$ cat config.mk
export PLATFORM = asap7
export DESIGN_NAME = spi_reg_master_flat
export DESIGN_NICKNAME = d
export VERILOG_FILES = /design/src/rtl/spi_reg_master_if.sv /design/src/rtl/spi_reg_master.sv /design/src/flat_wrapper.sv
export SDC_FILE = /design/constraint.sdc
export NUM_CORES = 1
export LEC_CHECK = 0
export ABC_AREA = 1
export BUFFER_PORTS_ARGS = -buffer_cell BUFx2_ASAP7_75t_R
export CAP_MARGIN = 10
export CORE_MARGIN = 2.5
export CORE_UTILIZATION = 45
export CORNER = BC
export DETAILED_ROUTE_END_ITERATION = 8
export GPL_TIMING_DRIVEN = 0
export PLACE_DENSITY = 0.77
export SLEW_MARGIN = 20
export SYNTH_ARGS = -nofsm -noshare
export SYNTH_HDL_FRONTEND = slang
export SYNTH_SLANG_ARGS = --single-unit
$ cat constraint.sdc
# times in ps, capacitances in fF
create_clock -name clk -period 330 [get_ports clk]
set_input_delay 66 -clock clk [delete_from_list [all_inputs] [get_ports clk]]
set_output_delay 66 -clock clk [all_outputs]
set_load 3 [all_outputs]
$ cat src/rtl/spi_reg_master_if.sv
// Request/response handshake between a register-access client and spi_reg_master.
interface spi_reg_master_if #(
    parameter int ADDR_WIDTH = 7,
    parameter int DATA_WIDTH = 8
);
    logic                  req_valid;
    logic                  req_ready;
    logic                  req_rw;
    logic [ADDR_WIDTH-1:0] req_addr;
    logic [DATA_WIDTH-1:0] req_wdata;
    logic                  rsp_valid;
    logic [DATA_WIDTH-1:0] rsp_rdata;

    modport master (
        output req_valid, req_rw, req_addr, req_wdata,
        input  req_ready, rsp_valid, rsp_rdata
    );

    modport slave (
        input  req_valid, req_rw, req_addr, req_wdata,
        output req_ready, rsp_valid, rsp_rdata
    );
endinterface

$ cat src/rtl/spi_reg_master.sv
// SPI initiator issuing single {inst, addr, data} register frames, MSB-first.
// Optional: SPI_REG_MASTER_MISO_SYNC_EN adds a 2-flop synchroniser on miso_i.
module spi_reg_master #(
    parameter int CLK_DIV    = 4,
    parameter int INST_WIDTH = 1,
    parameter int ADDR_WIDTH = 7,
    parameter int DATA_WIDTH = 8,
    parameter int CS_GAP     = 8
) (
    input  logic                clk,
    input  logic                rst_n,
    spi_reg_master_if.slave     bus,
    output logic                sck_o,
    output logic                mosi_o,
    output logic                cs_n_o,
    input  logic                miso_i
);
    localparam int FRAME  = INST_WIDTH + ADDR_WIDTH + DATA_WIDTH;
    localparam int DIV_W  = $clog2(CLK_DIV);
    localparam int EDGE_W = $clog2(2 * FRAME + 1);
    localparam int GAP_W  = $clog2(CS_GAP + 1);

    typedef enum logic [2:0] {IDLE, SETUP, XFER, HOLD, GAP} state_t;

    state_t                state;
    logic [DIV_W-1:0]      div;
    logic [EDGE_W-1:0]     edges;
    logic [GAP_W-1:0]      gap;
    logic [FRAME-2:0]      tx;
    logic [DATA_WIDTH-1:0] rx;
    logic                  ready;
    logic                  rsp_valid;
    logic [DATA_WIDTH-1:0] rsp_rdata;
    logic [FRAME-1:0]      frame_in;
    logic                  miso_smp;
    logic                  tick;

    if (CLK_DIV < 2) begin : g_div_min
        $error("spi_reg_master: CLK_DIV must be >= 2");
    end

`ifdef SPI_REG_MASTER_MISO_SYNC_EN
    logic [1:0] miso_sync;

    if (CLK_DIV < 3) begin : g_div_sync
        $error("spi_reg_master: CLK_DIV must be >= 3 with the miso synchroniser");
    end

    always_ff @(posedge clk) begin
        if (!rst_n) miso_sync <= '0;
        else        miso_sync <= {miso_sync[0], miso_i};
    end
    assign miso_smp = miso_sync[1];
`else
    assign miso_smp = miso_i;
`endif

    assign frame_in      = {INST_WIDTH'(bus.req_rw), bus.req_addr, bus.req_wdata};
    assign tick          = (div == DIV_W'(CLK_DIV - 1));
    assign bus.req_ready = ready;
    assign bus.rsp_valid = rsp_valid;
    assign bus.rsp_rdata = rsp_rdata;

    always_ff @(posedge clk) begin
        if (!rst_n) begin
            state     <= IDLE;
            div       <= '0;
            edges     <= '0;
            gap       <= '0;
            tx        <= '0;
            rx        <= '0;
            ready     <= 1'b0;
            rsp_valid <= 1'b0;
            rsp_rdata <= '0;
            sck_o     <= 1'b0;
            mosi_o    <= 1'b0;
            cs_n_o    <= 1'b1;
        end else begin
            rsp_valid <= 1'b0;
            div       <= (state == IDLE || tick) ? '0 : div + 1'b1;
            case (state)
                IDLE: begin
                    ready <= 1'b1;
                    if (bus.req_valid && ready) begin
                        // MSB goes straight to mosi_o; tx keeps only the bits still to send
                        tx     <= frame_in[FRAME-2:0];
                        mosi_o <= frame_in[FRAME-1];
                        cs_n_o <= 1'b0;
                        ready  <= 1'b0;
                        edges  <= '0;
                        state  <= SETUP;
                    end
                end
                SETUP: begin
                    if (tick) begin
                        sck_o <= 1'b1;
                        rx    <= {rx[DATA_WIDTH-2:0], miso_smp};
                        edges <= EDGE_W'(1);
                        state <= XFER;
                    end
                end
                XFER: begin
                    if (tick) begin
                        sck_o <= ~sck_o;
                        edges <= edges + 1'b1;
                        if (!sck_o) begin
                            rx <= {rx[DATA_WIDTH-2:0], miso_smp};
                        end else if (edges == EDGE_W'(2 * FRAME - 1)) begin
                            state <= HOLD;
                        end else begin
                            mosi_o <= tx[FRAME-2];
                            tx     <= {tx[FRAME-3:0], 1'b0};
                        end
                    end
                end
                HOLD: begin
                    if (tick) begin
                        cs_n_o    <= 1'b1;
                        mosi_o    <= 1'b0;
                        rsp_valid <= 1'b1;
                        rsp_rdata <= rx;
                        gap       <= '0;
                        state     <= GAP;
                    end
                end
                GAP: begin
                    gap <= gap + 1'b1;
                    if (gap == GAP_W'(CS_GAP - 1)) begin
                        ready <= 1'b1;
                        state <= IDLE;
                    end
                end
                default: state <= IDLE;
            endcase
        end
    end
endmodule

$ cat src/flat_wrapper.sv
// flat-port wrapper written by rule: the top's interface ports become plain ports
module spi_reg_master_flat 
#(
    parameter int CLK_DIV    = 4,
    parameter int INST_WIDTH = 1,
    parameter int ADDR_WIDTH = 7,
    parameter int DATA_WIDTH = 8,
    parameter int CS_GAP     = 8
)
  (clk, rst_n, sck_o, mosi_o, cs_n_o, miso_i, bus_req_valid, bus_req_rw, bus_req_addr, bus_req_wdata, bus_req_ready, bus_rsp_valid, bus_rsp_rdata);
  spi_reg_master_if #(.ADDR_WIDTH(ADDR_WIDTH), .DATA_WIDTH(DATA_WIDTH)) bus_i ();
  input  logic clk;
  input  logic rst_n;
  output logic sck_o;
  output logic mosi_o;
  output logic cs_n_o;
  input  logic miso_i;
  input wire logic [$bits(bus_i.req_valid)-1:0] bus_req_valid;
  input wire logic [$bits(bus_i.req_rw)-1:0] bus_req_rw;
  input wire logic [$bits(bus_i.req_addr)-1:0] bus_req_addr;
  input wire logic [$bits(bus_i.req_wdata)-1:0] bus_req_wdata;
  output wire logic [$bits(bus_i.req_ready)-1:0] bus_req_ready;
  output wire logic [$bits(bus_i.rsp_valid)-1:0] bus_rsp_valid;
  output wire logic [$bits(bus_i.rsp_rdata)-1:0] bus_rsp_rdata;
  assign bus_i.req_valid = bus_req_valid;
  assign bus_i.req_rw = bus_req_rw;
  assign bus_i.req_addr = bus_req_addr;
  assign bus_i.req_wdata = bus_req_wdata;
  assign bus_req_ready = bus_i.req_ready;
  assign bus_rsp_valid = bus_i.rsp_valid;
  assign bus_rsp_rdata = bus_i.rsp_rdata;
  spi_reg_master #(.CLK_DIV(CLK_DIV), .INST_WIDTH(INST_WIDTH), .ADDR_WIDTH(ADDR_WIDTH), .DATA_WIDTH(DATA_WIDTH), .CS_GAP(CS_GAP)) u_core (.clk(clk), .rst_n(rst_n), .bus(bus_i), .sck_o(sck_o), .mosi_o(mosi_o), .cs_n_o(cs_n_o), .miso_i(miso_i));
endmodule
# --- Yosys cells after proc, flatten, opt, wreduce, memory -nomap -nowiden ---
# Cells that the tools add are included.
op_classes:
  n_eq_ne: 16
  n_bitwise: 2
  n_addsub: 3
  reduce_logical: 22
  muxes: 38
ops:
  columns: ["operator", "n"]
  rows:
  - ["$mux 15", 4]
  - ["$pmux 15 s2", 1]
  - ["$mux 8", 3]
  - ["$mux 3", 7]
  - ["$mux 6", 3]
  - ["$pmux 6 s3", 1]
  - ["$pmux 8 s2", 1]
  - ["$pmux 3 s5", 1]
  - ["$ne 2x1->1 const B", 6]
  - ["$mux 1", 11]
  - ["$reduce_bool 2->1", 5]
  - ["$pmux 4 s2", 1]
  - ["$reduce_and 2->1", 4]
  - ["$reduce_and 4->1", 2]
  - ["$reduce_and 7->1", 1]
  - ["$add 6x1->6 const B", 1]
  - ["$eq 3x2->1 const B", 2]
  - ["$eq 6x5->1 const B", 1]
  - ["$ne 2x2->1 const B", 3]
  - ["$pmux 1 s2", 3]
  - ["$reduce_and 3->1", 2]
  - ["$reduce_and 6->1", 1]
  - ["$reduce_bool 3->1", 2]
  - ["$reduce_and 5->1", 1]
  - ["other kinds (13)", 14]
totals:
  out_inout_bits: 13
  input_bits: 20
  reg_bits: 51

# --- Logic depth before layout (Yosys ltp) ---
# Gate-level depths: netlist of run 1.
logic_depth:
  depth_word: 5
  mapped_depth: 9

# --- Worst setup path after synthesis of run 1 ---
# Ideal clock, no wire load.
synth_path:
  kind: "flip-flop to flip-flop"
  from: "register u_core.state[1]"
  to: "register u_core.tx[10]"
  arrival_time_ps: 189.3
  synth_period_minus_slack_ps: 203.2
  setup_ps: 13.9
  required_time_ps: 316.1
  path_buffers: 1
  path_stages_with_launch: 9
  setup_slack_ps: 126.8
  path_cell_list: "DFFHQNx1 -> INVx2 -> NOR2x1 -> AND2x4 -> NOR2x2 -> AOI21x1 -> BUFx6f -> NAND2x1 -> AOI21x1"
synth_via:
  elab_chain_cells: 3
  word_cells_on_any_way: 9
  classes_between: "eq/ne (5); mux (1); reduce/logical (3)"
synth_lines:
  columns: ["element", "line_no", "text"]
  rows:
  - ["start, declared", "spi_reg_master.sv:25", "state_t state;"]
  - ["start signal, assigned", "spi_reg_master.sv:66", "state <= IDLE;"]
  - ["start signal, assigned", "spi_reg_master.sv:91", "state <= SETUP;"]
  - ["start signal, assigned", "spi_reg_master.sv:99", "state <= XFER;"]
  - ["$eq 3x2->1 or $logic_not 3->1 (tied branches)", "spi_reg_master.sv:81", "case (state)"]
  - ["$ne 2x2->1 (no line), or another cell as far along", null, null]
  - ["$reduce_and 5->1 (no line)", null, null]
  - ["end signal, assigned", "spi_reg_master.sv:86", "tx <= frame_in[FRAME-2:0];"]
  - ["end signal, assigned", "spi_reg_master.sv:112", "tx <= {tx[FRAME-3:0], 1'b0};"]
  - ["end, declared", "spi_reg_master.sv:29", "logic [FRAME-2:0] tx;"]
# Several ways; a longest one is shown, not always the timed one.
# A chain may end at the register's enable or synchronous reset.

# --- Worst setup path after layout of run 1 ---
layout_path:
  from: "register u_core.state[1]"
  to: "register u_core.tx[13]"
# Same word-level chain as after synthesis.

==> metrics.csv, run 1 <==
stage;metric;value;unit
die;Die Area;214;sq um
finish;# nets final;407;
setup_path;Worst Path Required;363;ps
sta;final-report setup violation count;0;
power;IR drop worst, VDD;3.97;mV
cts;clock latency on the worst-skew pair;44;ps
synthesis;syn_area_per_cell;0.120;sq um
synthesis;synth top area cells;DFFHQNx1 (36%), AOI21x1 (10%), NAND2x1 (10%);
synthesis;Syn. warnings;1;
route;Detailed Route WL;755;um
status;status;complete, no violations;
finish;Cell Count, Final, Fillers Out;456;
sta;Max Slew Vio Count;0;
synthesis;syn_nets;369;
die;initial core utilization;0.475;
route;DR iter-0 viols;49;
cts;root buffer cell;BUFx2;
sta;Final Skew;5.21;ps
synthesis;post-synth top area cell;DFFHQNx1;
synthesis;Yosys cell types;26;
synthesis;Synth Register Bits;51;
route;antenna viol nets, final;0;
die;Core Box Area;87.7;sq um
cts;CTS Sinks;51;
placed_design;gpl congestion;0.532;
finish;Util after Layout;0.533;
cts;Reg clk slew, reported paths;39;ps
sta;max_slew headroom;0.794;
sta;RSZ-0062 raised after global routing;false;
global_route;GR Overflow Total;0;
setup_path;CP Class;flip-flop to flip-flop;
die;Die H;14.6;um
sta;Fin. Hold Viols;0;
sta;Peak Freq;4390;MHz
setup_path;CP endpoint kind;flip-flop;
power;Pwr per Cell Area;14200;mW/mm^2
route;DR DRC count;0;
die;io pins;33;
sta;post-layout min period;228;ps
die;die width;14.6;um
finish;Area growth, synth to finish;12.2;%
power;Leak Pwr;27.7;nW
placed_design;DP Wirelength;581;um
finish;share of cells above drive strength 1;0.206;
power;Final Power;0.000666;W
cts;H-tree Lvls;2;
setup_path;WP data arrival;260;ps
sta;setup TNS;0;ps
placed_design;# port buffers;31;
finish;n_diodes;0;
synthesis;synthesized instance count;349;
die;Rows;34;
cts;hold bufs inserted after CTS;0;
sta;Worst-Margin Slew;65.9;ps
global_route;vias in the first global route;2657;
sta;Min Hold Slack;31.9;ps
route;Detailed Routing Iterations Pass 1;4;
global_route;first-pass GRT wire length;1.25;mm
route;routed via count;2787;
global_route;largest net degree at the start of global routing;18;
setup_path;Max Fanout on Critical Path;10;
sta;Tcrit/Tclk final;0.690;
placed_design;placed insts;448;
cts;CTS buffer count;5;
cts;clock buffer depth;2;
min_path;worst hold path class;input port to flip-flop;
job;count of maximum capacitance violations;0;
cts;postcts setup bufs;0;
synthesis;top-area cell type share of the netlist area;0.357;
cts;PostCTS Resize Cnt;0;
route;drt via density;6.11;
route;drt wl/cell;1.66;um
synthesis;sequential share of the synthesized area;0.357;
synthesis;Post-Syn Area;41.7;sq um
setup_path;crit path launch type;flip-flop;
finish;most common cell after layout, fill and taps aside;INVx1;
global_route;GRT Total Usage;0.0435;
finish;commonest non-fill, non-tap cells in the layout;INVx1 (56), DFFHQNx1 (51), NAND2x1 (49);
cts;TritonCTS clock tree;done;
finish;filler instances;485;
[synth_stat cells]
master / number
NOR2x2: 2
AO22x1: 1
AO21x1: 26
OAI21x1: 30
BUFx2: 12
BUFx3: 2
XOR2x2: 1
AND3x1: 7
AND2x4: 2
NOR2x1: 35
NAND2x2: 1
OR4x1: 3
AND4x1: 2
BUFx6f: 2
INVx1: 56
AOI211x1: 3
INVx2: 2
NAND3x1: 4
AOI21x1: 37
NAND2x1: 49
AND2x2: 7
AOI22x1: 1
OA21x2: 10
DFFHQNx1: 51
OR3x1: 1
NOR3x1: 2
[path summary, 6_finish.rpt]
| check | startpoint | end | slack (ps) | cells past startpoint |
|---|---|---|---|---|
| setup reg to reg | u_core.state[1] | u_core.tx[13] | 102 | 8 |
| hold reg to reg | u_core.rx[7] | u_core.bus.rsp_rdata[7] | 37 | 1 |
| hold / removal | miso_i | u_core.rx[0] | 32 | 3 |
| setup / recovery | u_core.state[1] | u_core.tx[13] | 102 | 8 |
[per-layer routing]
layer  track usage  routed length [um]  up-vias
M6               0                   0        0
M4          0.0207                  78       18
M7               0                   0        -
M2           0.101                 317     1476
M5          0.0105                  16        0
M1               -                   -     1185
M3          0.0803                 343      108
[critical path, cell delays in order, from the launching register on]
cell and delay [ps]:
DFFHQNx1 59, INVx2 21, NOR2x1 22, AND2x4 21
NOR2x2 18, AOI21x1 29, BUFx6f 24, NAND2x1 10
AOI21x1 9
[logic make-up after synthesis]
kind of cell    share of synthesized area
simple gates                        0.260
compound gates                      0.286
flops                               0.357
buf+inv                            0.0937
xor+xnor                          0.00384
[cell type report]
class	count	area, sq um	area share
buffer	16	1.34	0.0287
clock buffer	6	0.598	0.0128
sequential	51	14.9	0.318
multi-input combinational	224	22.9	0.490
inverter	58	2.57	0.0548
timing repair buffer	31	2.26	0.0483
clock inverter	2	0.233	0.00499
tap	68	1.98	0.0424
[flip-flops by register name, summed over array words and instances, names as in the netlist]
register              cells
u_core.tx                15
u_core.cs_n_o             1
u_core.gap                4
u_core.state              3
u_core.div                2
u_core.bus.req_ready      1
u_core.sck_o              1
u_core.rx                 8
u_core.edges              6
u_core.mosi_o             1
u_core.bus.rsp_rdata      8
u_core.bus.rsp_valid      1
[metrics by stage]
step                      setup slack (ps)  cell area, sq um
after floorplan                        127              41.7
after global placement                 105              46.0
after detailed placement               105              46.0
after CTS                              104              46.8
after global routing                  92.9              46.8
final                                  102              46.8
[power breakdown]
| group | leakage [nW] | switching (W) | internal [W] |
|---|---|---|---|
| sequential | 8.35 | 0.0000138 | 0.000267 |
| combinational | 18.7 | 0.000167 | 0.0000844 |
| clock | 0.641 | 0.0000851 | 0.0000482 |
| total | 27.7 | 0.000266 | 0.000400 |
No activity file was read; power rests on OpenSTA's default activity.
==> run 2, diff against run 1 <==
==> constraint.sdc (replaced) <==
# times in ps, capacitances in fF
create_clock -name clk -period 230 [get_ports clk]
set_input_delay 46 -clock clk [delete_from_list [all_inputs] [get_ports clk]]
set_output_delay 46 -clock clk [all_outputs]
set_load 3 [all_outputs]
==> metrics.csv, run 2 (synthesis results as in run 1) <==
stage;metric;value;unit
sta;Peak Freq;4500;MHz
job;count of maximum capacitance violations;0;
cts;CTS Sinks;51;
cts;TritonCTS clock tree;done;
cts;PostCTS Resize Cnt;0;
route;antenna viol nets, final;0;
cts;CTS buffer count;5;
finish;Util after Layout;0.534;
die;Rows;34;
placed_design;gpl congestion;0.532;
sta;max_slew headroom;0.794;
cts;root buffer cell;BUFx2;
sta;post-layout min period;222;ps
setup_path;CP endpoint kind;flip-flop;
global_route;largest net degree at the start of global routing;18;
min_path;worst hold path class;input port to flip-flop;
global_route;first-pass GRT wire length;1.25;mm
cts;Reg clk slew, reported paths;40;ps
power;Leak Pwr;27.8;nW
finish;Top Registers;u_core.tx x15, u_core.bus.rsp_rdata x8, u_core.rx x8;
power;IR drop worst, VDD;5.71;mV
die;initial core utilization;0.475;
route;WL M4;83;um
die;Die Area;214;sq um
placed_design;DP Wirelength;581;um
route;DR DRC count;0;
route;DR iter-0 viols;44;
sta;final-report setup violation count;0;
route;Detailed Route WL;753;um
cts;postcts setup bufs;0;
cts;H-tree Lvls;2;
cts;clock buffer depth;2;
setup_path;crit path launch type;flip-flop;
sta;Max Slew Vio Count;0;
finish;max reg flops;15;
die;Core Box Area;87.7;sq um
finish;Most flops, register;u_core.tx;
finish;commonest non-fill, non-tap cells in the layout;INVx1 (55), NAND2x1 (49), DFFHQNx1 (49);
global_route;vias in the first global route;2657;
finish;area of the multi-input gates;22.9;sq um
sta;Min Hold Slack;11.1;ps
sta;RSZ-0062 raised after global routing;false;
sta;setup TNS;0;ps
finish;Sequential Area;14.9;sq um
placed_design;# port buffers;31;
route;routed via count;2801;
setup_path;WP data arrival;255;ps
sta;Fin. Hold Viols;0;
route;WL M3;340;um
finish;filler instances;483;
cts;clock latency on the worst-skew pair;45;ps
finish;Area growth, synth to finish;12.3;%
finish;most common cell after layout, fill and taps aside;INVx1;
status;status;complete, no violations;
route;drt wl/cell;1.65;um
die;io pins;33;
finish;# nets final;407;
sta;Tcrit/Tclk final;0.966;
cts;hold bufs inserted after CTS;0;
sta;Final Skew;6.59;ps
setup_path;CP Class;flip-flop to flip-flop;
global_route;GRT Total Usage;0.0435;
setup_path;Worst Path Required;263;ps
route;Detailed Routing Iterations Pass 1;4;
route;drt via density;6.14;
route;M2 Wirelength;312;um
sta;Worst-Margin Slew;65.8;ps
finish;n_diodes;0;
setup_path;Max Fanout on Critical Path;10;
die;Die H;14.6;um
global_route;GR Overflow Total;0;
finish;share of cells above drive strength 1;0.214;
power;Pwr per Cell Area;20500;mW/mm^2
die;die width;14.6;um
==> run 2: cell types whose count changed in the layout (fill, tap and decap cells not counted) <==
cell and change:
INVx2 +1, INVx1 -1, DFFHQNx1 -2, DFFHQNx2 +2
==> run 2: metal layers <==
layer,part of all wire,track usage,vias up
M1,-,-,1185
M2,0.41,0.101,1475
M3,0.45,0.0803,122
M4,0.11,0.0207,19
M5,0.021,0.0105,0
M6,0,0,0
M7,0,0,-
==> run 2: where the power goes <==
group / switching [W] / leakage, nW / total [W] / internal [W]
Sequential: 0.0000198 / 8.44 / 0.000404 / 0.000384
Clock: 0.000123 / 0.641 / 0.000192 / 0.0000692
Combinational: 0.000241 / 18.7 / 0.000362 / 0.000122
Total: 0.000383 / 27.8 / 0.000958 / 0.000575
==> run 2: path summary, 6_finish.rpt <==
check                           slack (ps)  cells past startpoint                      end             from
worst max-delay path                     8                      8            u_core.tx[13]  u_core.state[1]
worst min register to register          37                      1  u_core.bus.rsp_rdata[7]     u_core.rx[7]
worst max register to register           8                      8            u_core.tx[13]  u_core.state[1]
worst min-delay path                    11                      3             u_core.rx[0]           miso_i
==> run 2: critical path, stage by stage (launching register included) <==
cell      delay, ps
DFFHQNx2         58
INVx2            20
NAND2x2          17
NOR2x2           18
NOR2x2           22
AOI21x1          29
BUFx6f           24
NAND2x1          10
AOI21x1           9
==> run 2: final cells by class <==
| cell class | count | share of cell area |
|---|---|---|
| multi-input cells | 224 | 0.490 |
| flip-flops and latches | 51 | 0.318 |
| inverters | 58 | 0.0551 |
| repair buffers | 31 | 0.0483 |
| well taps | 68 | 0.0423 |
| plain buffers | 16 | 0.0286 |
| clock buffers | 6 | 0.0128 |
| clock inverters | 2 | 0.00498 |
==> run 2: per-stage QoR <==
step	power [W]	area [sq um]	setup WS (ps)	cells
after floorplan	0.000734	41.7	26.8	349
after global placement	0.000777	46.0	9.07	448
after detailed placement	0.000778	46.0	10.3	448
after CTS	0.000960	46.8	4.35	456
after global routing	0.000988	46.8	0.364	456
final	0.000958	46.8	7.80	456
